### src/rtl/regfile_pkg.sv
// Shared definitions for the register-file sequencer.
// Contents: opcode constants, rf_dst write-command codes, instruction
// field positions, the sequencer FSM state type and a decode helper.
package regfile_pkg;

  // Opcodes (instr[15:12]); 4..15 are illegal
  localparam logic [3:0] OP_ALU  = 4'd0;
  localparam logic [3:0] OP_MUL  = 4'd1;
  localparam logic [3:0] OP_SWAP = 4'd2;
  localparam logic [3:0] OP_NOP  = 4'd3;

  // rf_dst write commands
  localparam logic [1:0] DST_NONE  = 2'b00;  // no write
  localparam logic [1:0] DST_W1    = 2'b01;  // w1 -> R[add1]
  localparam logic [1:0] DST_W12   = 2'b10;  // w1 -> R[add1], w2 -> R[add2]
  localparam logic [1:0] DST_W1_15 = 2'b11;  // w1 -> R[add1], w15 -> R15

  // Instruction field slice positions
  localparam int INSTR_W = 16;
  localparam int OPC_MSB = 15;
  localparam int OPC_LSB = 12;
  localparam int RA_MSB  = 11;
  localparam int RA_LSB  = 8;
  localparam int RB_MSB  = 7;
  localparam int RB_LSB  = 4;
  localparam int FN_MSB  = 3;
  localparam int FN_LSB  = 0;

  typedef enum logic [1:0] {
    ST_IDLE = 2'd0,
    ST_READ = 2'd1,
    ST_EXEC = 2'd2,
    ST_WB   = 2'd3
  } state_t;

  // True for opcodes that launch the ALU
  function automatic logic uses_alu(input logic [3:0] opc);
    return (opc == OP_ALU) || (opc == OP_MUL);
  endfunction

endpackage

### src/rtl/regfile_seq_timeout.sv
// EXEC-phase cycle counter for the register-file sequencer.
// Ports:
//   clk      - clock, rising edge
//   rst_n    - asynchronous active-low reset
//   restart  - reload the counter to 1 (held while not executing)
//   en       - count one more EXEC cycle
//   expired  - counter has reached TIMEOUT
// The counter reads 1 during the first EXEC cycle, 2 during the second,
// and so on; it saturates at TIMEOUT.
module regfile_seq_timeout #(
  parameter int TIMEOUT = 15
) (
  input  logic clk,
  input  logic rst_n,
  input  logic restart,
  input  logic en,
  output logic expired
);

  localparam int CNT_W = (TIMEOUT < 2) ? 1 : $clog2(TIMEOUT + 1);

  logic [CNT_W-1:0] cnt_r;
  logic             expired_s;

  // Terminal-count compare
  always_comb begin
    expired_s = (cnt_r == CNT_W'(TIMEOUT));
  end

  assign expired = expired_s;

  // EXEC cycle counter: reload to 1 outside EXEC, saturating increment inside
  always_ff @(posedge clk or negedge rst_n) begin
    if (!rst_n) begin
      cnt_r <= CNT_W'(1);
    end else if (restart) begin
      cnt_r <= CNT_W'(1);
    end else if (en && !expired_s) begin
      cnt_r <= cnt_r + CNT_W'(1);
    end else begin
      cnt_r <= cnt_r;
    end
  end

endmodule

### src/rtl/regfile_seq_ctrl.sv
// Multi-cycle sequencer between the instruction source and the 16x16
// register file plus ALU. One instruction per valid/ready handshake:
// IDLE (accept, drive read addresses) -> READ (capture operands) ->
// EXEC (ALU/MUL only, wait for alu_done or timeout) -> WB (one write
// command, done/err pulse) -> IDLE. Every output is registered.
// Ports:
//   CLOCK, CLEAR            - clock / asynchronous active-low reset
//   instr, instr_valid      - instruction input, handshake with instr_ready
//   rf_add1/2, rf_dat1/2    - register-file addresses and read data
//   rf_w1/w2/w15, rf_dst    - write data and write command
//   alu_a/b/func/mul/start  - ALU launch; alu_res/res_hi/done - ALU result
//   done, err, busy         - completion pulse, error pulse, not-idle flag
module regfile_seq_ctrl
  import regfile_pkg::*;
#(
  parameter int DATA_W      = 16,
  parameter int ADDR_W      = 4,
  parameter int ALU_TIMEOUT = 15
) (
  input  logic              CLOCK,
  input  logic              CLEAR,
  input  logic [15:0]       instr,
  input  logic              instr_valid,
  output logic              instr_ready,
  output logic [ADDR_W-1:0] rf_add1,
  output logic [ADDR_W-1:0] rf_add2,
  input  logic [DATA_W-1:0] rf_dat1,
  input  logic [DATA_W-1:0] rf_dat2,
  output logic [DATA_W-1:0] rf_w1,
  output logic [DATA_W-1:0] rf_w2,
  output logic [DATA_W-1:0] rf_w15,
  output logic [1:0]        rf_dst,
  output logic [DATA_W-1:0] alu_a,
  output logic [DATA_W-1:0] alu_b,
  output logic [3:0]        alu_func,
  output logic              alu_mul,
  output logic              alu_start,
  input  logic [DATA_W-1:0] alu_res,
  input  logic [DATA_W-1:0] alu_res_hi,
  input  logic              alu_done,
  output logic              done,
  output logic              err,
  output logic              busy
);

  state_t state_r, state_s;
  logic [3:0]        opc_r, opc_s;
  logic [3:0]        func_r, func_s;
  logic              instr_ready_r, instr_ready_s;
  logic [ADDR_W-1:0] rf_add1_r, rf_add1_s;
  logic [ADDR_W-1:0] rf_add2_r, rf_add2_s;
  logic [DATA_W-1:0] rf_w1_r, rf_w1_s;
  logic [DATA_W-1:0] rf_w2_r, rf_w2_s;
  logic [DATA_W-1:0] rf_w15_r, rf_w15_s;
  logic [1:0]        rf_dst_r, rf_dst_s;
  logic [DATA_W-1:0] alu_a_r, alu_a_s;
  logic [DATA_W-1:0] alu_b_r, alu_b_s;
  logic [3:0]        alu_func_r, alu_func_s;
  logic              alu_mul_r, alu_mul_s;
  logic              alu_start_r, alu_start_s;
  logic              done_r, done_s;
  logic              err_r, err_s;
  logic              busy_r, busy_s;
  logic              tmo_expired_s;

  regfile_seq_timeout #(
    .TIMEOUT (ALU_TIMEOUT)
  ) u_timeout (
    .clk     (CLOCK),
    .rst_n   (CLEAR),
    .restart (state_r != ST_EXEC),
    .en      (state_r == ST_EXEC),
    .expired (tmo_expired_s)
  );

  // Next-state and next-output logic; pulses default low, data holds
  always_comb begin
    state_s     = state_r;
    opc_s       = opc_r;
    func_s      = func_r;
    rf_add1_s   = rf_add1_r;
    rf_add2_s   = rf_add2_r;
    rf_w1_s     = rf_w1_r;
    rf_w2_s     = rf_w2_r;
    rf_w15_s    = rf_w15_r;
    rf_dst_s    = DST_NONE;
    alu_a_s     = alu_a_r;
    alu_b_s     = alu_b_r;
    alu_func_s  = alu_func_r;
    alu_mul_s   = alu_mul_r;
    alu_start_s = 1'b0;
    done_s      = 1'b0;
    err_s       = 1'b0;

    case (state_r)
      ST_IDLE: begin
        if (instr_valid) begin
          opc_s     = instr[OPC_MSB:OPC_LSB];
          func_s    = instr[FN_MSB:FN_LSB];
          rf_add1_s = instr[RA_MSB:RA_LSB];
          rf_add2_s = instr[RB_MSB:RB_LSB];
          state_s   = ST_READ;
        end else begin
          state_s   = ST_IDLE;
        end
      end

      ST_READ: begin
        alu_a_s = rf_dat1;
        alu_b_s = rf_dat2;
        if (uses_alu(opc_r)) begin
          // alu_start is registered, so it is high in the first EXEC cycle
          alu_func_s  = func_r;
          alu_mul_s   = (opc_r == OP_MUL);
          alu_start_s = 1'b1;
          state_s     = ST_EXEC;
        end else begin
          done_s  = 1'b1;
          state_s = ST_WB;
          case (opc_r)
            OP_SWAP: begin
              rf_w1_s  = rf_dat2;
              rf_w2_s  = rf_dat1;
              rf_dst_s = DST_W12;
            end
            OP_NOP: begin
              rf_dst_s = DST_NONE;
            end
            default: begin
              err_s = 1'b1;
            end
          endcase
        end
      end

      ST_EXEC: begin
        if (alu_done) begin
          rf_w1_s = alu_res;
          done_s  = 1'b1;
          state_s = ST_WB;
          if (opc_r == OP_MUL) begin
            rf_w15_s = alu_res_hi;
            rf_dst_s = DST_W1_15;
          end else begin
            rf_dst_s = DST_W1;
          end
        end else if (tmo_expired_s) begin
          // abandon the instruction: no write, flag the error
          done_s  = 1'b1;
          err_s   = 1'b1;
          state_s = ST_WB;
        end else begin
          state_s = ST_EXEC;
        end
      end

      ST_WB: begin
        state_s = ST_IDLE;
      end

      default: begin
        state_s = ST_IDLE;
      end
    endcase

    instr_ready_s = (state_s == ST_IDLE);
    busy_s        = (state_s != ST_IDLE);
  end

  // State and registered outputs
  always_ff @(posedge CLOCK or negedge CLEAR) begin
    if (!CLEAR) begin
      state_r       <= ST_IDLE;
      opc_r         <= 4'd0;
      func_r        <= 4'd0;
      instr_ready_r <= 1'b1;
      rf_add1_r     <= '0;
      rf_add2_r     <= '0;
      rf_w1_r       <= '0;
      rf_w2_r       <= '0;
      rf_w15_r      <= '0;
      rf_dst_r      <= DST_NONE;
      alu_a_r       <= '0;
      alu_b_r       <= '0;
      alu_func_r    <= 4'd0;
      alu_mul_r     <= 1'b0;
      alu_start_r   <= 1'b0;
      done_r        <= 1'b0;
      err_r         <= 1'b0;
      busy_r        <= 1'b0;
    end else begin
      state_r       <= state_s;
      opc_r         <= opc_s;
      func_r        <= func_s;
      instr_ready_r <= instr_ready_s;
      rf_add1_r     <= rf_add1_s;
      rf_add2_r     <= rf_add2_s;
      rf_w1_r       <= rf_w1_s;
      rf_w2_r       <= rf_w2_s;
      rf_w15_r      <= rf_w15_s;
      rf_dst_r      <= rf_dst_s;
      alu_a_r       <= alu_a_s;
      alu_b_r       <= alu_b_s;
      alu_func_r    <= alu_func_s;
      alu_mul_r     <= alu_mul_s;
      alu_start_r   <= alu_start_s;
      done_r        <= done_s;
      err_r         <= err_s;
      busy_r        <= busy_s;
    end
  end

  assign instr_ready = instr_ready_r;
  assign rf_add1     = rf_add1_r;
  assign rf_add2     = rf_add2_r;
  assign rf_w1       = rf_w1_r;
  assign rf_w2       = rf_w2_r;
  assign rf_w15      = rf_w15_r;
  assign rf_dst      = rf_dst_r;
  assign alu_a       = alu_a_r;
  assign alu_b       = alu_b_r;
  assign alu_func    = alu_func_r;
  assign alu_mul     = alu_mul_r;
  assign alu_start   = alu_start_r;
  assign done        = done_r;
  assign err         = err_r;
  assign busy        = busy_r;

endmodule

### config.mk
export PLATFORM = ihp-sg13g2
export DESIGN_NAME = regfile_seq_ctrl
export DESIGN_NICKNAME = d
export VERILOG_FILES = /design/src/rtl/regfile_pkg.sv /design/src/rtl/regfile_seq_timeout.sv /design/src/rtl/regfile_seq_ctrl.sv
export SDC_FILE = /design/constraint.sdc
export NUM_CORES = 1
export LEC_CHECK = 0
export BUFFER_PORTS_ARGS = -buffer_cell sg13g2_buf_4
export CORE_MARGIN = 18
export CORE_UTILIZATION = 28
export DETAILED_ROUTE_END_ITERATION = 10
export PLACE_DENSITY = 0.58
export SYNTH_ARGS = -nofsm -noshare
export SYNTH_HDL_FRONTEND = slang
export SYNTH_SLANG_ARGS = --single-unit
### constraint.sdc
create_clock -name CLOCK -period 1.7 [get_ports CLOCK]
set_input_delay 0.085 -clock CLOCK [delete_from_list [all_inputs] [get_ports CLOCK]]
set_output_delay 0.085 -clock CLOCK [all_outputs]
set_load 0.005 [all_outputs]
==> results of run 1 <==
what timing repair did:
action / 4_1_cts / 5_1_grt
setup buffers: 0 / 2
gates resized for setup: 0 / 11
hold endpoints to repair: 102 / 0
hold buffers: 93 / 0
endpoints found under the setup margin: 0 / 10
cell families (layout without fill, tap and decap cells):
kind of cell | after synthesis | in the layout
buf+inv | 26 | 398
flops | 114 | 114
mux | 85 | 85
compound gates | 27 | 27
simple gates | 78 | 78
critical path, delay by kind of cell, from the launching register on:
| family | cells | cell delay, ns |
|---|---|---|
| and+or+nand+nor | 2 | 0.22 |
| buffers and inverters | 5 | 0.84 |
| AOI/OAI and AO/OA | 1 | 0.15 |
| DFF | 1 | 0.22 |
per-layer routing:
| metal | up-vias | GRT usage [%] | wire length [um] |
|---|---|---|---|
| Metal5 | - | 0 | 0 |
| Metal4 | 0 | 0 | 52 |
| Metal3 | 16 | 11.5 | 10200 |
| Metal2 | 1715 | 15.4 | 11000 |
| Metal1 | 1990 | - | - |
cell type report:
| type | count | area, um^2 |
|---|---|---|
| inverter | 7 | 38.1 |
| sequential | 114 | 5580 |
| timing repair buffer | 328 | 4600 |
| fill | 1571 | 15000 |
| clock inverter | 14 | 76.2 |
| multi-input combinational | 190 | 2540 |
| clock buffer | 49 | 1500 |
registers in the layout, summed over array words and instances (netlist names):
name,cells
state_r,2
rf_w2,16
rf_w1,16
alu_start,1
u_timeout.cnt_r,4
alu_func,4
alu_mul,1
alu_b,16
alu_a,16
rf_add2,4
busy,1
err,1
rf_dst,2
rf_add1,4
done,1
func_r,4
instr_ready,1
rf_w15,16
opc_r,4
cells in the final DEF (no fill, tap or decap):
cell           count
nor4_2             1
buf_8             35
buf_1             38
nand3b_1           1
nor2_1            37
nor3_1             5
a21oi_1            5
a21o_1             1
or3_2              1
nand2b_1           7
dfrbpq_1         114
or2_1              1
dlygate4sd3_1     92
buf_16            16
buf_2             13
nand2_1            4
nor2b_1           18
o21ai_1            5
inv_1             21
buf_4            183
nor4_1             1
nor3_2             1
and2_1             1
mux2_1            85
a221oi_1          16
how the worst max path moves through the flow:
stage | startpoint | end | slack (ns) | cells after the start
floorplan | state_r[0] | rf_w15[10] | 0.48 | 6
global placement | state_r[1] | rf_w1[9] | 0.40 | 8
detailed placement | state_r[1] | rf_w1[11] | 0.32 | 8
CTS | state_r[1] | rf_w1[12] | 0.06 | 7
global route | state_r[1] | rf_w1[7] | -0.04 | 8
finish | state_r[1] | rf_w1[7] | 0.12 | 8
power by group:
group | internal [mW] | total, mW | switching (mW)
Sequential | 5.38 | 5.88 | 0.502
Combinational | 2.27 | 3.37 | 1.09
Clock | 2.81 | 3.90 | 1.09
stage by stage:
stage,worst slack [ns],util (%),hold WS [ns]
after global routing,-0.0374,48.9,0.201
after detailed placement,0.321,38.3,0.275
final,0.122,48.9,0.277
after floorplan,0.479,-,0.182
after global placement,0.403,38.3,0.272
after CTS,0.0550,48.9,0.267
==> impl_metrics.ini, run 1 <==
[die]
io_pins = 184
row_count = 45
die_w_um = 209
core-area_um2 = 29300
die_y_um = 209
dieArea_um2 = 43600
start_util_pct = 28.5
n_tap_cell = 0

[logic_synthesis]
yosysSeqAreaShare_pct = 66.8
syn_area_um2 = 8360
yosys-top-cells-area = dfrbpq_1, mux2_1, nor2_1
synth_comb_area_leader = multiplexers
synth_most_common_cell = dfrbpq_1
synth.largest_area_cell = dfrbpq_1
yosys.area_share.simple_pct = 7.92
synth_compound_area_share_pct = 4.01
synth-main-ff-cell = dfrbpq_1
mappedNetlistNets = 414
yosysUniqueCellTypes = 23
synth_mux_area_share_pct = 18.4
synth_common_cells = dfrbpq_1, mux2_1, nor2_1, nor2b_1, a221oi_1
ys_ff_latch = 114
synth_xor_area_share_pct = 0
yosysWarnings = 1
synth_top_area_share_pct = 66.8
syn_area_per_cell_um2 = 25.3
synthCells = 330

[hold_path]
hp-start = alu_res_hi[13]
hold_depth = 3
min_path_type = in -> reg
whs_endpoint = rf_w15[13]

[worst_setup_path]
cp_max_fo = 7
worst_setup_path_end_kind = register
crit_top_cell = buf_2
start_kind = register
cp_data_arrival_time_ns = 1.82
worstReg2RegEnd = rf_w1[7]
r2r_slack_ns = 0.12
crit_chain = nand3b_1 > buf_2 > buf_2 > buf_2 > buf_2 > nor2b_1 > a221oi_1 > dlygate4sd3_1
crit_type = reg -> reg
timing.rr.start = state_r[1]
cpMaxStageDelayCell = dlygate4sd3_1
max_stage_delay_ns = 0.41
worstPathRequired_ns = 1.94
reg2reg_depth = 8

[timing]
clock_skew_ns = 0.0229
tightest_slew_ns = 0.379
finalHoldViolations = 0
period_share_pct = 92.8
layout_min_cycle_time_ns = 1.58
finalSetupTns_ns = 0
relSlewSlack_pct = 84.9
maxSlewViolCount = 0
drv_fanout = 1
rsz0062_at_grt = true
setup_violations = 0
clock.fmax_mhz = 634

[clock_network]
cts_buffers = 49
clk_pin_slew_ns = 0.03
cts_root_buf = buf_8
cts_tree = done
cts_buffer_depth = 3
insertion_delay_ns = 0.38
cts_htree_levels = 5
clock-sinks = 114

[routing]
drt_wl_total_um = 21300
wire_per_inst_um = 30.3
firstDrtPassIters = 4
final_antenna_net_count = 0
routed_via_density = 5.30
dr.first_iter.drc_count = 133
drc = 0
vias = 3721

[place]
gp_congestion = 0.569
place_inst = 545
dpl-instance-area_um2 = 11200
dp_hpwl_um = 16100
io_buffers = 183

[power]
leakage_nw = 1100
power_mw = 13.2
power_density_nw_per_um2 = 917
irDropWorstVdd_mv = 9.73

[layout]
drive_above_1_share_pct = 35.6
antennaDiodeCount = 0
final_net_count = 774
fin_area_um2 = 14300
area_growth_syn_to_layout_pct = 71.6
stdcell_count = 702

[global_routing]
grt_max_degree = 17
grt_overflow = 0
grt_pass1_vias = 4248
antenna_found_initial = 0
grt_pass1_wl_um = 32200
grt_use_total_pct = 6.62

[status]
status = finished with violations
violations = fanout limit

[run]
maxCapViolations = 0
(Power assumes the default switching activity.)
==> run 2: changes to the inputs <==
--- a/config.mk
+++ b/config.mk
@@ -6,10 +6,8 @@
 export NUM_CORES = 1
 export LEC_CHECK = 0
 export BUFFER_PORTS_ARGS = -buffer_cell sg13g2_buf_4
-export CORE_MARGIN = 18
 export CORE_UTILIZATION = 28
 export DETAILED_ROUTE_END_ITERATION = 10
-export PLACE_DENSITY = 0.58
 export SYNTH_ARGS = -nofsm -noshare
 export SYNTH_HDL_FRONTEND = slang
 export SYNTH_SLANG_ARGS = --single-unit
==> impl_metrics.ini, run 2 (same netlist as run 1, synthesis figures left out) <==
[status]
status = finished with violations
violations = fanout limit

[clock_network]
clk_pin_slew_ns = 0.02
cts_tree = done
cts_buffer_depth = 3
insertion_delay_ns = 0.36
cts_htree_levels = 5
cts_buffers = 49
cts_root_buf = buf_8
clock-sinks = 114

[die]
start_util_pct = 28.5
io_pins = 184
row_count = 45
die_w_um = 208
dieArea_um2 = 43200
die_y_um = 208
core-area_um2 = 29300
n_tap_cell = 0

[timing]
finalSetupTns_ns = 0
maxSlewViolCount = 0
clock_skew_ns = 0.00522
setup_violations = 0
clock.fmax_mhz = 633
drv_fanout = 1
postLayoutSetupSlackWorst_ns = 0.120
period_share_pct = 92.9
rsz0062_at_grt = false
finalHoldViolations = 0
relSlewSlack_pct = 82.2
tightest_slew_ns = 0.447
layout_min_cycle_time_ns = 1.58

[routing]
firstDrtPassIters = 4
routed_via_density = 5.49
final_antenna_net_count = 0
drc = 0
drt_wl_total_um = 21400
wire_per_inst_um = 30.6
dr.first_iter.drc_count = 220
vias = 3846

[power]
power_density_nw_per_um2 = 919
leakage_nw = 1100
power_mw = 13.1
irDropWorstVdd_mv = 7.25

[place]
dp_hpwl_um = 15500
place_ws_ns = 0.285
dpl-instance-area_um2 = 11200
io_buffers = 183
gp_congestion = 0.555

[worst_setup_path]
crit_start = alu_done
worstReg2RegEnd = rf_w1[7]
start_kind = input pin
timing.rr.start = state_r[1]
r2r_slack_ns = 0.13
reg2reg_depth = 6
worst_setup_path_end_kind = register
worstPathRequired_ns = 1.94
endpoint = rf_w1[7]
crit_type = in -> reg
cp_max_fo = 8
cp_data_arrival_time_ns = 1.82

[hold_path]
hp-start = alu_res[9]
min_path_type = in -> reg

[layout]
seqCellArea_um2 = 5580
final_util_pct = 48.8
area_growth_syn_to_layout_pct = 71.0
final_cell_mix = buf_4, dfrbpq_1, dlygate4sd3_1, mux2_1, buf_1
multi_input_area_um2 = 2550
fill_cells = 1546
fin_area_um2 = 14300
final_common_cell = buf_4
final_net_count = 772
drive_above_1_share_pct = 34.7
antennaDiodeCount = 0

[run]
maxCapViolations = 0

[global_routing]
grt_use_total_pct = 6.80
grt_max_degree = 17
grt_overflow = 0
grt_pass1_vias = 4283
antenna_found_initial = 0
grt_pass1_wl_um = 32700
==> run 2: what timing repair did <==
item                       CTS  global route
resized for setup            0             5
setup endpoints to repair    0             7
setup buffers                0             0
hold endpoints to repair   103             0
hold buffers                91             0
==> run 2: report_power, final <==
group | switching, mW | internal, mW
clock | 1.09 | 2.81
sequential | 0.510 | 5.38
combinational | 1.11 | 2.25
==> run 2: worst min-delay path by stage <==
stage / endpoint / depth (start not counted)
CTS: rf_w1[8] / 4
floorplan: alu_a[0] / 0
detailed placement: rf_w1[9] / 3
global route: rf_w15[6] / 3
global placement: rf_w1[12] / 3
finish: rf_w1[9] / 4
==> run 2: layer usage <==
layer | track usage (%) | routed length (um) | up-vias
Metal5 | 0 | 13 | -
Metal3 | 10.8 | 9600 | 36
Metal2 | 17.0 | 11600 | 1820
Metal4 | 0.0514 | 228 | 2
Metal1 | - | - | 1988
==> run 2: through the flow <==
stage / std cells / hold WS [ns]
2_1_floorplan: 330 / 0.182
3_3_place_gp: 546 / 0.273
3_5_place_dp: 546 / 0.272
4_1_cts: 700 / 0.269
5_1_grt: 700 / 0.264
6_report: 700 / 0.288
==> run 2: final cells by class <==
cell class / count / area share (%)
multi-input cells: 190 / 17.8
repair buffers: 326 / 31.8
clock inverters: 14 / 0.533
inverters: 7 / 0.266
flip-flops and latches: 114 / 39.1
clock buffers: 49 / 10.5
==> run 2: critical path: stages <==
cell           delay, ns
dlygate4sd3_1       0.37
buf_4               0.11
nand3b_1            0.26
buf_1               0.19
buf_1               0.16
nor2b_1             0.10
a221oi_1            0.13
dlygate4sd3_1       0.41
